**config.mk**
```make
export PLATFORM = asap7
export DESIGN_NAME = rx_serial_align
export DESIGN_NICKNAME = d
export VERILOG_FILES = /design/src/rtl/phy_pkg.sv /design/src/rtl/rx_shift8.sv /design/src/rtl/rx_serial_align.sv
export SDC_FILE = /design/constraint.sdc
export NUM_CORES = 1
export LEC_CHECK = 0
export ABC_CLOCK_PERIOD_IN_PS = 190
export BUFFER_PORTS_ARGS = -buffer_cell BUFx4_ASAP7_75t_R
export CORE_UTILIZATION = 49
export CORNER = BC
export CTS_BUF_LIST = BUFx8_ASAP7_75t_R
export DETAILED_ROUTE_END_ITERATION = 8
export MAX_ROUTING_LAYER = M5
export PLACE_DENSITY_LB_ADDON = 0.1
export SLEW_MARGIN = 30
export SYNTH_ARGS = -nofsm -noshare
export SYNTH_HDL_FRONTEND = slang
export SYNTH_HIERARCHICAL = 1
export SYNTH_MINIMUM_KEEP_SIZE = 0
export SYNTH_SLANG_ARGS = --single-unit
```
**constraint.sdc**
```tcl
# times in ps, capacitances in fF
create_clock -name clk_32f -period 190 [get_ports clk_32f]
set_input_delay 28.5 -clock clk_32f [delete_from_list [all_inputs] [get_ports clk_32f]]
set_output_delay 28.5 -clock clk_32f [all_outputs]
set_load 0.5 [all_outputs]
```
**src/rtl/phy_pkg.sv**
```systemverilog
// Shared lane-PHY symbols, receive FSM state encoding and default lock depth.
package phy_pkg;
   localparam logic [7:0] COM_SYM        = 8'hBC;
   localparam logic [7:0] IDL_SYM        = 8'h7C;
   localparam int         LOCK_COUNT_DEF = 4;

   typedef enum logic [1:0] {
      SEARCH = 2'b00,
      ALIGN  = 2'b01,
      LOCKED = 2'b10
   } state_t;

   // Payload bytes are everything except the framing symbols.
   function automatic logic is_payload(input logic [7:0] b,
                                       input logic [7:0] com,
                                       input logic [7:0] idl);
      return (b != com) && (b != idl);
   endfunction
endpackage

```
**src/rtl/rx_shift8.sv**
```systemverilog
// Serial-in shift register plus 3-bit byte boundary counter; sr_n is combinational.
// No backpressure: one bit is consumed every clock.
module rx_shift8 (
   input  logic       i_clk,
   input  logic       i_rst_n,
   input  logic       i_data,
   input  logic       i_clr,
   output logic [7:0] o_sr_n,
   output logic       o_boundary
);
   logic [7:0] r_sr;
   logic [2:0] r_bit_cnt;

   assign o_sr_n     = {r_sr[6:0], i_data};
   assign o_boundary = (r_bit_cnt == 3'd7);

   always_ff @(posedge i_clk or negedge i_rst_n) begin
      if (!i_rst_n) begin
         r_sr      <= 8'd0;
         r_bit_cnt <= 3'd0;
      end else begin
         r_sr      <= o_sr_n;
         r_bit_cnt <= i_clr ? 3'd0 : r_bit_cnt + 3'd1;
      end
   end
endmodule

```
**src/rtl/rx_serial_align.sv**
```systemverilog
// COM-hunting serial-to-parallel aligner: one byte per 8 clocks, 8-clock latency, no backpressure.
// Optional RX_RESYNC_EN: two consecutive misaligned COMs while locked force a realign.
module rx_serial_align
   import phy_pkg::*;
#(
   parameter logic [7:0] COM        = COM_SYM,
   parameter logic [7:0] IDL        = IDL_SYM,
   parameter int         LOCK_COUNT = LOCK_COUNT_DEF
) (
   input  logic       clk_32f,
   input  logic       reset,
   input  logic       data_in,
   output logic [7:0] data_out,
   output logic       valid_out,
   output logic       byte_strobe,
   output logic       active
);
   localparam logic [3:0] LC = 4'(LOCK_COUNT);

   state_t     r_state, w_state_n;
   logic [3:0] r_com_cnt, w_com_cnt_n;
   logic [7:0] r_data, w_data_n;
   logic       r_valid, w_valid_n;
   logic       r_strobe, w_strobe_n;
   logic       r_active, w_active_n;
   logic       w_clr;
   logic [7:0] w_sr_n;
   logic       w_boundary;
   logic       w_is_com;
`ifdef RX_RESYNC_EN
   logic       r_mis, w_mis_n;
`endif

   rx_shift8 u_shift (
      .i_clk      (clk_32f),
      .i_rst_n    (reset),
      .i_data     (data_in),
      .i_clr      (w_clr),
      .o_sr_n     (w_sr_n),
      .o_boundary (w_boundary)
   );

   assign w_is_com = (w_sr_n == COM);

   always_comb begin
      w_state_n   = r_state;
      w_com_cnt_n = r_com_cnt;
      w_data_n    = r_data;
      w_valid_n   = r_valid;
      w_active_n  = r_active;
      w_strobe_n  = 1'b0;
      w_clr       = 1'b0;
`ifdef RX_RESYNC_EN
      w_mis_n     = r_mis;
`endif
      case (r_state)
         SEARCH: begin
            if (w_is_com) begin
               w_clr       = 1'b1;
               w_com_cnt_n = 4'd1;
               if (LC == 4'd1) begin
                  w_state_n  = LOCKED;
                  w_active_n = 1'b1;
               end else begin
                  w_state_n = ALIGN;
               end
            end
         end
         ALIGN: begin
            if (w_boundary) begin
               if (w_is_com) begin
                  w_com_cnt_n = r_com_cnt + 4'd1;
                  if ((r_com_cnt + 4'd1) == LC) begin
                     w_state_n  = LOCKED;
                     w_active_n = 1'b1;
                  end
               end else begin
                  w_com_cnt_n = 4'd0;
                  w_state_n   = SEARCH;
               end
            end
         end
         LOCKED: begin
            if (w_boundary) begin
               w_strobe_n = 1'b1;
               if (is_payload(w_sr_n, COM, IDL)) begin
                  w_data_n  = w_sr_n;
                  w_valid_n = 1'b1;
               end else begin
                  w_valid_n = 1'b0;
               end
`ifdef RX_RESYNC_EN
               // An aligned COM proves the framing, so forget any stray match.
               if (w_is_com) w_mis_n = 1'b0;
            end else if (w_is_com) begin
               if (r_mis) begin
                  w_mis_n     = 1'b0;
                  w_active_n  = 1'b0;
                  w_valid_n   = 1'b0;
                  w_clr       = 1'b1;
                  w_com_cnt_n = 4'd1;
                  w_state_n   = ALIGN;
               end else begin
                  w_mis_n = 1'b1;
               end
`endif
            end
         end
         default: w_state_n = SEARCH;
      endcase
   end

   always_ff @(posedge clk_32f or negedge reset) begin
      if (!reset) begin
         r_state   <= SEARCH;
         r_com_cnt <= 4'd0;
         r_data    <= 8'd0;
         r_valid   <= 1'b0;
         r_strobe  <= 1'b0;
         r_active  <= 1'b0;
`ifdef RX_RESYNC_EN
         r_mis     <= 1'b0;
`endif
      end else begin
         r_state   <= w_state_n;
         r_com_cnt <= w_com_cnt_n;
         r_data    <= w_data_n;
         r_valid   <= w_valid_n;
         r_strobe  <= w_strobe_n;
         r_active  <= w_active_n;
`ifdef RX_RESYNC_EN
         r_mis     <= w_mis_n;
`endif
      end
   end

   assign data_out    = r_data;
   assign valid_out   = r_valid;
   assign byte_strobe = r_strobe;
   assign active      = r_active;
endmodule

```
==> impl_metrics.csv, run 1 <==
group,metric,value,unit
grt,grt_first_pass_wirelength,456,um
worst_setup_path,cp_data_required_time,212,ps
cells_and_area,n_fill_cell,186,
drt,routed_wl,267,um
worst_setup_path,endpoint_kind,"register",
timing,finalSetupTns,0,ps
placed_design,post-dp-hpwl,202.7,um
synthesis,syn_avg_cell_area,0.1502,sq um
pwr,p_leak,11.45,nW
timing,finalHoldViolCount,0,
run_status,status,"completed",
synthesis,ys_types,27,
drt,drtPass1Iterations,3,
die,die_w,8.164,um
synthesis,syn_inst,124,
timing,finalCriticalPeriod,184.9,ps
cts,clkTransAtPathRegs,13,ps
drt,ant_nets,0,
timing,tightest_slew,48.55,ps
cts,max-clock-path-buffers,2,
placed_design,place.gp.congestion,0.5119,
grt,grt-ovfl-total,0,
worst_setup_path,start_kind,"register",
grt,use_m3,10.89,%
worst_setup_path,slowest_delay,46,ps
cells_and_area,fin_nets,171,
timing,slew_headroom,84.83,%
cts,clock_latency,35,ps
cells_and_area,antenna-diode-count,0,
cells_and_area,fin_cells,211,
die,start_util,51.37,%
worst_setup_path,cp_max_fo,17,
worst_setup_path,crit_family,"simple AND/OR/NAND/NOR gates",
synthesis,ys_ff_latch,27,
worst_setup_path,arrival,207,ps
timing,hold_slack,2.289,ps
synthesis,synth_warnings,33,
cells_and_area,syn_to_final_growth,22.71,%
die,rows,22,
die,core,36.25,sq um
timing,drv_slew,0,
grt,grt_max_degree,28,
cts,cts_sinks,27,
worst_setup_path,critPathKind,"register to register",
cts,clock-root-buffer,"BUFx8",
die,die_area,66.65,sq um
grt,grt_util_all_layers,7.060,%
worst_setup_path,crit_buf_inv,3,
grt,use_m2,11.53,%
timing,max_freq,5.408,GHz
synthesis,ys_seq_area_share,54.97,%
placed_design,dpl.cell_count,206,
drt,vias_per_cell,5.265,
timing,finClkSkew,1.844,ps
grt,use_m4,1.610,%
cts,cts_made_buffers,3,
worst_setup_path,crit_chain,"OR3x1 > INVx1 > INVx2 > OR4x1 > BUFx6f > NAND2x1 > OA21x2",
cts,htreeDepth,1,
cts,cts_tree,"built",
timing,setup_slack,5.099,ps
die,die_h,8.164,um
run,maxCapViolCount,0,
synthesis,synth_area,18.62,sq um
grt,grt-busiest-layer,"M2",
grt,grt_pass1_vias,1081,
worst_setup_path,slowest_stage,"DFFASRHQNx1",
pwr,powerDensity,18430,nW/um^2
cells_and_area,post_route_cells_drive_above_1_share,28.14,%
cts,postCtsSetupBuffers,0,
timing,setup_viol,0,
die,boundaryPins,14,
drt,via_count,1111,
drt,drtIter0Drc,11,
worst_hold_path,hold_class,"input pin to async pin",
placed_design,place_worst_setup_slack,8.322,ps
drt,wl_per_cell,1.265,um
placed_design,io_buffers,13,
timing,fin_crit_sh,97.32,%
drt,drc_errors,0,
pwr,irDropWorstVdd,0.007506,V
timing,rsz0062_at_grt,"no",
[worst reg2reg max path: stages (launching register included)]
cell and delay (ps):
DFFASRHQNx1 46, OR3x1 25, INVx1 11, INVx2 7, OR4x1 29, BUFx6f 21, NAND2x1 16, OA21x2 17
[repair_timing]
action,in CTS,in global routing
hold buffers,1,0
gates resized for setup,0,0
setup endpoints to repair,0,0
endpoints found under the hold margin,1,0
[per-layer routing]
layer | wire length, um | up-vias
M2 | 104 | 613
M3 | 136 | 44
M4 | 16 | 11
M7 | 0 | -
M5 | 10 | 0
M1 | - | 443
M6 | 0 | 0
[area by class of cell]
cell class | instances | area (sq um) | area share, %
clock inverters | 1 | 0.05832 | 0.2553
multi-input cells | 60 | 6.255 | 27.38
flip-flops and latches | 27 | 10.24 | 44.80
tie cells | 27 | 1.181 | 5.169
repair buffers | 21 | 2.070 | 9.062
clock buffers | 3 | 0.5249 | 2.297
well taps | 44 | 1.283 | 5.616
inverters | 28 | 1.239 | 5.424
[through the flow]
step / area (sq um) / total power [mW] / utilization (%)
after floorplan: 19.73 / 0.2687 / -
after global placement: 22.19 / 0.2837 / 61.22
after detailed placement: 22.19 / 0.2849 / 61.22
after CTS: 22.85 / 0.4242 / 63.03
after global routing: 22.85 / 0.4365 / 63.03
final: 22.85 / 0.4210 / 63.03
[cells in the final DEF, fill, tap and decap left out, types with 3 or more instances in the layout]
cell / count
AND4x1: 3
TIEHIx1: 27
OA21x2: 10
DFFASRHQNx1: 27
INVx1: 27
AND2x2: 6
BUFx4: 13
AO21x1: 6
BUFx3: 6
NOR2x1: 6
BUFx8: 3
NAND2x1: 8
AND3x1: 4
[logic make-up after synthesis]
group	after synthesis	share of synthesized area (%)
AO/OA/AOI/OAI	23	13.08
XOR/XNOR	2	1.879
AND/OR/NAND/NOR	35	18.64
other	2	0.4699
flip-flops	27	54.97
buffers and inverters	35	10.96
[cell usage after synthesis]
cell / instances / area share, %
AOI211x1: 1 / 0.94
BUFx6f: 1 / 0.78
AND4x1: 3 / 1.6
INVx1: 28 / 6.6
BUFx2: 2 / 0.78
AND3x2: 1 / 0.55
AO32x1: 1 / 0.63
OA21x2: 10 / 5.5
XOR2x1: 2 / 1.9
DFFASRHQNx1: 27 / 55
TIEHIx1: 2 / 0.47
AOI21x1: 1 / 0.63
BUFx12f: 1 / 1.4
AND5x1: 2 / 1.3
AND3x1: 4 / 1.9
AO33x2: 1 / 0.78
NAND2x1: 8 / 3.8
OAI21x1: 2 / 1.3
NAND2x2: 1 / 0.78
AO21x2: 1 / 0.55
OR4x1: 2 / 1.1
AO21x1: 6 / 2.8
AND2x2: 6 / 2.8
OR3x1: 1 / 0.47
NOR2x1: 6 / 2.8
BUFx3: 3 / 1.4
AND5x2: 1 / 1.6
[sequential cells by signal, indices dropped and copies added (netlist names)]
signal and flops:
r_state 2, data_out 8, u_shift/r_bit_cnt 3, valid_out 1
active 1, r_com_cnt 4, u_shift/r_sr 7, byte_strobe 1
[worst paths after layout]
check	end	from	depth (start not counted)	slack (ps)
max	data_out[0]$_DFFE_PN0P_	u_shift/r_bit_cnt[2]$_DFF_PN0_	7	5
min	data_out[5]$_DFFE_PN0P_	reset	1	2
max reg2reg	data_out[0]$_DFFE_PN0P_	u_shift/r_bit_cnt[2]$_DFF_PN0_	7	5
min reg2reg	u_shift/r_sr[4]$_DFF_PN0_	u_shift/r_sr[3]$_DFF_PN0_	1	35
max in group asynchronous	u_shift/r_bit_cnt[2]$_DFF_PN0_	reset	1	176
min in group clk_32f	u_shift/r_sr[0]$_DFF_PN0_	data_in	2	10
[report_power, final]
part	switching, mW	total (mW)	internal, mW
Sequential	0.0152	0.189	0.174
Combinational	0.0500	0.0927	0.0427
Clock	0.0653	0.139	0.0737
(Power assumes the default switching activity.)
==> inputs of run 2 (changes only) <==
CORE_UTILIZATION = 26   (was 49)
HOLD_SLACK_MARGIN = 10.0   (was default)
TNS_END_PERCENT = 50   (was default)
==> impl_metrics.csv, run 2 (synthesized netlist as in run 1, its figures left out) <==
group,metric,value,unit
run_status,status,"completed",
timing,finalCriticalPeriod,183.9,ps
pwr,seqPwrFrac,42.9,%
worst_setup_path,startpoint,"u_shift/r_sr[5]$_DFF_PN0_",
placed_design,post-dp-hpwl,212.7,um
pwr,p_leak,11.70,nW
die,start_util,26.41,%
grt,grt_max_degree,28,
drt,routed_wl,293,um
drt,vias_per_cell,4.914,
timing,finClkSkew,1.780,ps
placed_design,dpl_cell_area,22.89,sq um
cts,cts_resized,0,
cells_and_area,final-seq-area,10.24,sq um
cells_and_area,antenna-diode-count,0,
die,rows,31,
pwr,irDropWorstVdd,0.004333,V
drt,drc_errors,0,
grt,use_m4,0.8817,%
die,die_area,109.5,sq um
cells_and_area,multi_input_area,6.255,sq um
timing,slew_headroom,83.90,%
worst_setup_path,cp_max_fo,17,
timing,fin_crit_sh,96.81,%
worst_setup_path,critPathKind,"register to register",
cells_and_area,n_fill_cell,356,
worst_setup_path,crit_chain,"INVx1 > XOR2x1 > AND4x1 > OR4x1 > BUFx6f > NAND2x1 > OA21x2",
cells_and_area,fin_cells,233,
cts,postCtsSetupBuffers,0,
timing,rsz0062_at_grt,"no",
worst_setup_path,cp_data_required_time,214,ps
die,die_w,10.46,um
timing,max_freq,5.437,GHz
drt,ant_nets,0,
die,boundaryPins,14,
placed_design,dpl.cell_count,226,
grt,grt-busiest-layer,"M2",
cts,cts_made_buffers,3,
placed_design,place.gp.congestion,0.5277,
die,core,70.51,sq um
cells_and_area,largest_reg_flops,8,
timing,setup_viol,0,
drt,wl_per_cell,1.258,um
cells_and_area,syn_to_final_growth,27.41,%
worst_setup_path,slowest_delay,41,ps
worst_setup_path,arrival,208,ps
cells_and_area,final_area,23.72,sq um
die,die_h,10.46,um
timing,hold_slack,12.18,ps
pwr,clkPwrFrac,33.9,%
grt,use_m2,8.456,%
cts,ctsHoldBuffers,3,
grt,grt_first_pass_wirelength,486,um
cells_and_area,fin_nets,175,
timing,drv_slew,0,
placed_design,place_worst_setup_slack,11.62,ps
cts,clock-root-buffer,"BUFx8",
cts,max-clock-path-buffers,2,
worst_setup_path,slowest_stage,"DFFASRHQNx1",
drt,drtIter0Drc,23,
worst_setup_path,endpoint_kind,"register",
timing,setup_slack,6.067,ps
run,maxCapViolCount,0,
cts,htreeDepth,1,
cts,clock_latency,36,ps
pwr,p_sw,0.1390,mW
pwr,switching_share,31.80,%
grt,grt_pass1_vias,1049,
cells_and_area,final_util,33.64,%
drt,drtPass1Iterations,3,
worst_setup_path,start_kind,"register",
cts,cts_tree,"built",
grt,use_m3,6.057,%
drt,via_count,1145,
worst_setup_path,r2r_start,"u_shift/r_sr[5]$_DFF_PN0_",
cells_and_area,layout_common_cells,"INVx1, DFFASRHQNx1, TIEHIx1",
cts,clkTransAtPathRegs,15,ps
pwr,internal-power,0.2981,mW
placed_design,io_buffers,13,
grt,grt-ovfl-total,0,
cts,cts_sinks,27,
timing,finalHoldViolCount,0,
cells_and_area,post_route_cells_drive_above_1_share,29.82,%
worst_hold_path,hold_class,"input pin to async pin",
timing,tightest_slew,51.51,ps
pwr,powerDensity,18430,nW/um^2
pwr,power.share.combinational,23.2,%
grt,grt_util_all_layers,4.439,%
[run 2: through the flow]
step	TNS [ps]	total power [mW]
finish	0	0.4371
global route	0	0.4512
CTS	0	0.4425
detailed placement	0	0.2923
global placement	0	0.2914
floorplan	-33.77	0.2688
[run 2: final timing paths]
| kind | end | slack (ps) | depth (start not counted) |
|---|---|---|---|
| max in group asynchronous | data_out[3]$_DFFE_PN0P_ | 165 | 2 |
| min | active$_DFFE_PN0P_ | 12 | 2 |
| min in group clk_32f | u_shift/r_sr[0]$_DFF_PN0_ | 23 | 3 |
| max reg2reg | data_out[1]$_DFFE_PN0P_ | 6 | 7 |
| min reg2reg | u_shift/r_sr[3]$_DFF_PN0_ | 35 | 1 |
| max | data_out[1]$_DFFE_PN0P_ | 6 | 7 |
[run 2: worst max-delay path, delay by kind of cell (launching register included)]
family                    cells  cell delay [ps]
DFF                           1               41
buffers and inverters         2               33
AOI/OAI and AO/OA             1               17
xor gates and xnor gates      1               20
and+or+nand+nor               3               56
[run 2: power groups by stage]
stage / Clock [mW] / Combinational, mW / Sequential (mW)
after floorplan: 0 / 0.0795 / 0.189
after global placement: 0 / 0.100 / 0.191
after detailed placement: 0 / 0.101 / 0.192
after CTS: 0.152 / 0.102 / 0.188
after global routing: 0.156 / 0.106 / 0.188
final: 0.148 / 0.102 / 0.188
[run 2: area by class of cell]
cell class | instances | share of cell area, %
multi-input cells | 60 | 26.37
flip-flops and latches | 27 | 43.15
clock inverters | 1 | 0.3688
repair buffers | 25 | 10.08
inverters | 28 | 5.224
tie cells | 27 | 4.978
clock buffers | 3 | 2.213
well taps | 62 | 7.621
[run 2: layer usage]
metal / part of all wire [%] / routed length [um] / vias up
M1: - / - / 451
M2: 48 / 142 / 648
M3: 44 / 129 / 34
M4: 3.4 / 10 / 12
M5: 3.4 / 10 / 0
M6: 0 / 0 / 0
M7: 0 / 0 / -
==> inputs of run 3 (changes only) <==
SYNTH_HIERARCHICAL = default   (was 1)
SYNTH_MINIMUM_KEEP_SIZE = default   (was 0)
==> impl_metrics.csv, run 3 <==
group,metric,value,unit
cells_and_area,largest_reg_flops,8,
synthesis,yosysMostFrequentCell,"DFFASRHQNx1",
worst_setup_path,r2r-end,"r_com_cnt[1]$_DFFE_PN0P_",
grt,grt-ovfl-total,0,
timing,hold_slack,11.20,ps
synthesis,ys_types,30,
cts,postCtsSetupBuffers,0,
worst_setup_path,crit_buf_inv,0,
drt,ant_nets,0,
placed_design,place_worst_setup_slack,14.02,ps
synthesis,synth_compound_area_share,12.38,%
placed_design,place.gp.congestion,0.5198,
cells_and_area,fin_nets,167,
cells_and_area,antenna-diode-count,0,
timing,setup_slack,12.22,ps
run_status,status,"completed",
worst_setup_path,worstRegToRegCells,5,
pwr,p_leak,12.75,nW
worst_setup_path,endpoint_kind,"register",
grt,grt_pass1_vias,1078,
worst_setup_path,crit_path_frequent_cell,"OR3x1",
synthesis,syn_inst,114,
pwr,p_sw,0.1421,mW
synthesis,ys_ff_latch,27,
run,maxCapViolCount,0,
placed_design,io_buffers,13,
pwr,switching_share,31.46,%
worst_setup_path,r2r_start,"u_shift.r_bit_cnt[2]$_DFF_PN0_",
timing,rsz0062_at_grt,"no",
pwr,fin_total_pwr,0.4519,mW
worst_setup_path,crit_family,"compound AO/OA/AOI/OAI gates",
drt,wl_m4,10,um
cts,htreeDepth,1,
timing,finalCriticalPeriod,177.8,ps
worst_setup_path,slowest_stage,"DFFASRHQNx1",
worst_hold_path,hold_class,"input pin to async pin",
cts,cts_resized,0,
cts,ctsHoldBuffers,3,
die,rows,30,
timing,tightest_slew,49.24,ps
cells_and_area,final-seq-area,10.24,sq um
worst_setup_path,slowest_delay,56,ps
cells_and_area,multi_input_area,6.328,sq um
cts,cts_made_buffers,3,
drt,wl_m3,143,um
cells_and_area,layout_common_cells,"DFFASRHQNx1, TIEHIx1, INVx1",
timing,finalHoldViolCount,0,
placed_design,post-dp-hpwl,220.2,um
worst_setup_path,critPathKind,"register to register",
pwr,powerDensity,19450,nW/um^2
placed_design,dpl_cell_area,22.38,sq um
pwr,internal-power,0.3097,mW
synthesis,synth_area_leader_cell,"DFFASRHQNx1",
worst_setup_path,crit_chain,"OR3x1 > OR3x1 > OA31x2 > AO21x1 > AO32x1",
pwr,power.share.combinational,18.9,%
synthesis,synth_adder_area_share,0,%
drt,wl_per_cell,1.314,um
timing,slew_headroom,84.61,%
die,die_w,10.35,um
cells_and_area,post_route_cells_drive_above_1_share,30.67,%
worst_setup_path,cp_num_cells,5,
synthesis,ys_seq_area_share,56.43,%
synthesis,synth_area_leaders,"DFFASRHQNx1, INVx1, OA21x2, NAND2x1, AO21x1",
worst_setup_path,arrival,210,ps
cells_and_area,final_util,34.48,%
pwr,irDropWorstVdd,0.004648,V
synthesis,synth_area,18.14,sq um
synthesis,synth_ff_type,"DFFASRHQNx1",
synthesis,synth_comb_area_leader,"simple AND/OR/NAND/NOR gates",
cells_and_area,final_area,23.23,sq um
cts,clock-root-buffer,"BUFx8",
die,boundaryPins,14,
drt,drtIter0Drc,32,
synthesis,synth_xor_area_share,1.768,%
cells_and_area,syn_to_final_growth,28.05,%
timing,setup_viol,0,
drt,route.layer.m2.wl,128,um
synthesis,yosys.area_share.simple,20.74,%
die,core,67.36,sq um
cts,clkTransAtPathRegs,15,ps
grt,grt_util_all_layers,4.536,%
worst_setup_path,cp_max_fo,4,
die,start_util,26.93,%
pwr,clkPwrFrac,33.6,%
cells_and_area,n_fill_cell,328,
cts,clock_latency,36,ps
cts,cts_sinks,27,
drt,routed_wl,293,um
die,die_area,107.2,sq um
timing,finClkSkew,2.123,ps
synthesis,synth_warnings,1,
die,die_h,10.35,um
drt,drc_errors,0,
drt,via_count,1080,
drt,drtPass1Iterations,2,
grt,grt_first_pass_wirelength,482,um
synthesis,synth_commonest_cells,"DFFASRHQNx1, INVx1, NAND2x1",
cts,max-clock-path-buffers,2,
cts,cts_tree,"built",
synthesis,synth_top_area_share,56.43,%
timing,max_freq,5.625,GHz
worst_setup_path,start_kind,"register",
grt,grt_max_degree,28,
worst_setup_path,r2r_slack,12,ps
synthesis,syn_avg_cell_area,0.1591,sq um
worst_setup_path,cp_data_required_time,223,ps
timing,fin_crit_sh,93.57,%
synthesis,async_flop_share,100.0,%
pwr,seqPwrFrac,47.6,%
drt,vias_per_cell,4.843,
timing,drv_slew,0,
run 3: cell types whose count changed after synthesis, moves of 3 or more:
cell and delta:
INVx1 -5, OR3x1 +5, AND2x2 -3, NOR2x1 -4, BUFx3 -3
run 3: stage by stage:
step | setup TNS, ps | cells
final | 0 | 223
after global routing | 0 | 223
after CTS | 0 | 223
after detailed placement | 0 | 216
after global placement | 0 | 216
after floorplan | -5.847 | 140
run 3: area by class of cell:
cell class	instances	area share, %
multi-input combinational	59	27.24
sequential	27	44.07
tie	27	5.085
timing repair buffer	21	8.537
clock inverter	1	0.4394
tap	60	7.533
clock buffer	3	2.260
inverter	25	4.834
run 3: worst max-delay path by stage:
stage / start / end
2_1_floorplan: u_shift.r_bit_cnt[0]$_DFF_PN0_ / data_out[6]$_DFFE_PN0P_
3_3_place_gp: u_shift.r_bit_cnt[2]$_DFF_PN0_ / r_com_cnt[1]$_DFFE_PN0P_
3_5_place_dp: u_shift.r_bit_cnt[2]$_DFF_PN0_ / r_com_cnt[1]$_DFFE_PN0P_
4_1_cts: u_shift.r_bit_cnt[2]$_DFF_PN0_ / r_com_cnt[1]$_DFFE_PN0P_
5_1_grt: u_shift.r_sr[5]$_DFF_PN0_ / r_com_cnt[3]$_DFFE_PN0P_
6_report: u_shift.r_bit_cnt[2]$_DFF_PN0_ / r_com_cnt[1]$_DFFE_PN0P_
run 3: power groups by stage:
stage                     logic, mW  registers (mW)  clock network (mW)
final                        0.0852           0.215               0.152
after floorplan              0.0629           0.220                   0
after global routing         0.0892           0.216               0.161
after CTS                    0.0860           0.215               0.156
after global placement       0.0832           0.219                   0
after detailed placement     0.0842           0.219                   0
run 3: layer usage:
layer  share of wire [%]  GRT usage (%)
M2                    44          7.918
M3                    49          6.680
M4                   3.4          1.041
M5                   3.4          1.431
M6                     0              -
M7                     0              -
run 3: cells by family (layout without fill, tap and decap cells):
family                 after synthesis  in the layout
AO/OA/AOI/OAI                       21             21
XOR/XNOR                             2              2
buffers and inverters               27             50
flip-flops                          27             27
other                                1             27
AND/OR/NAND/NOR                     36             36
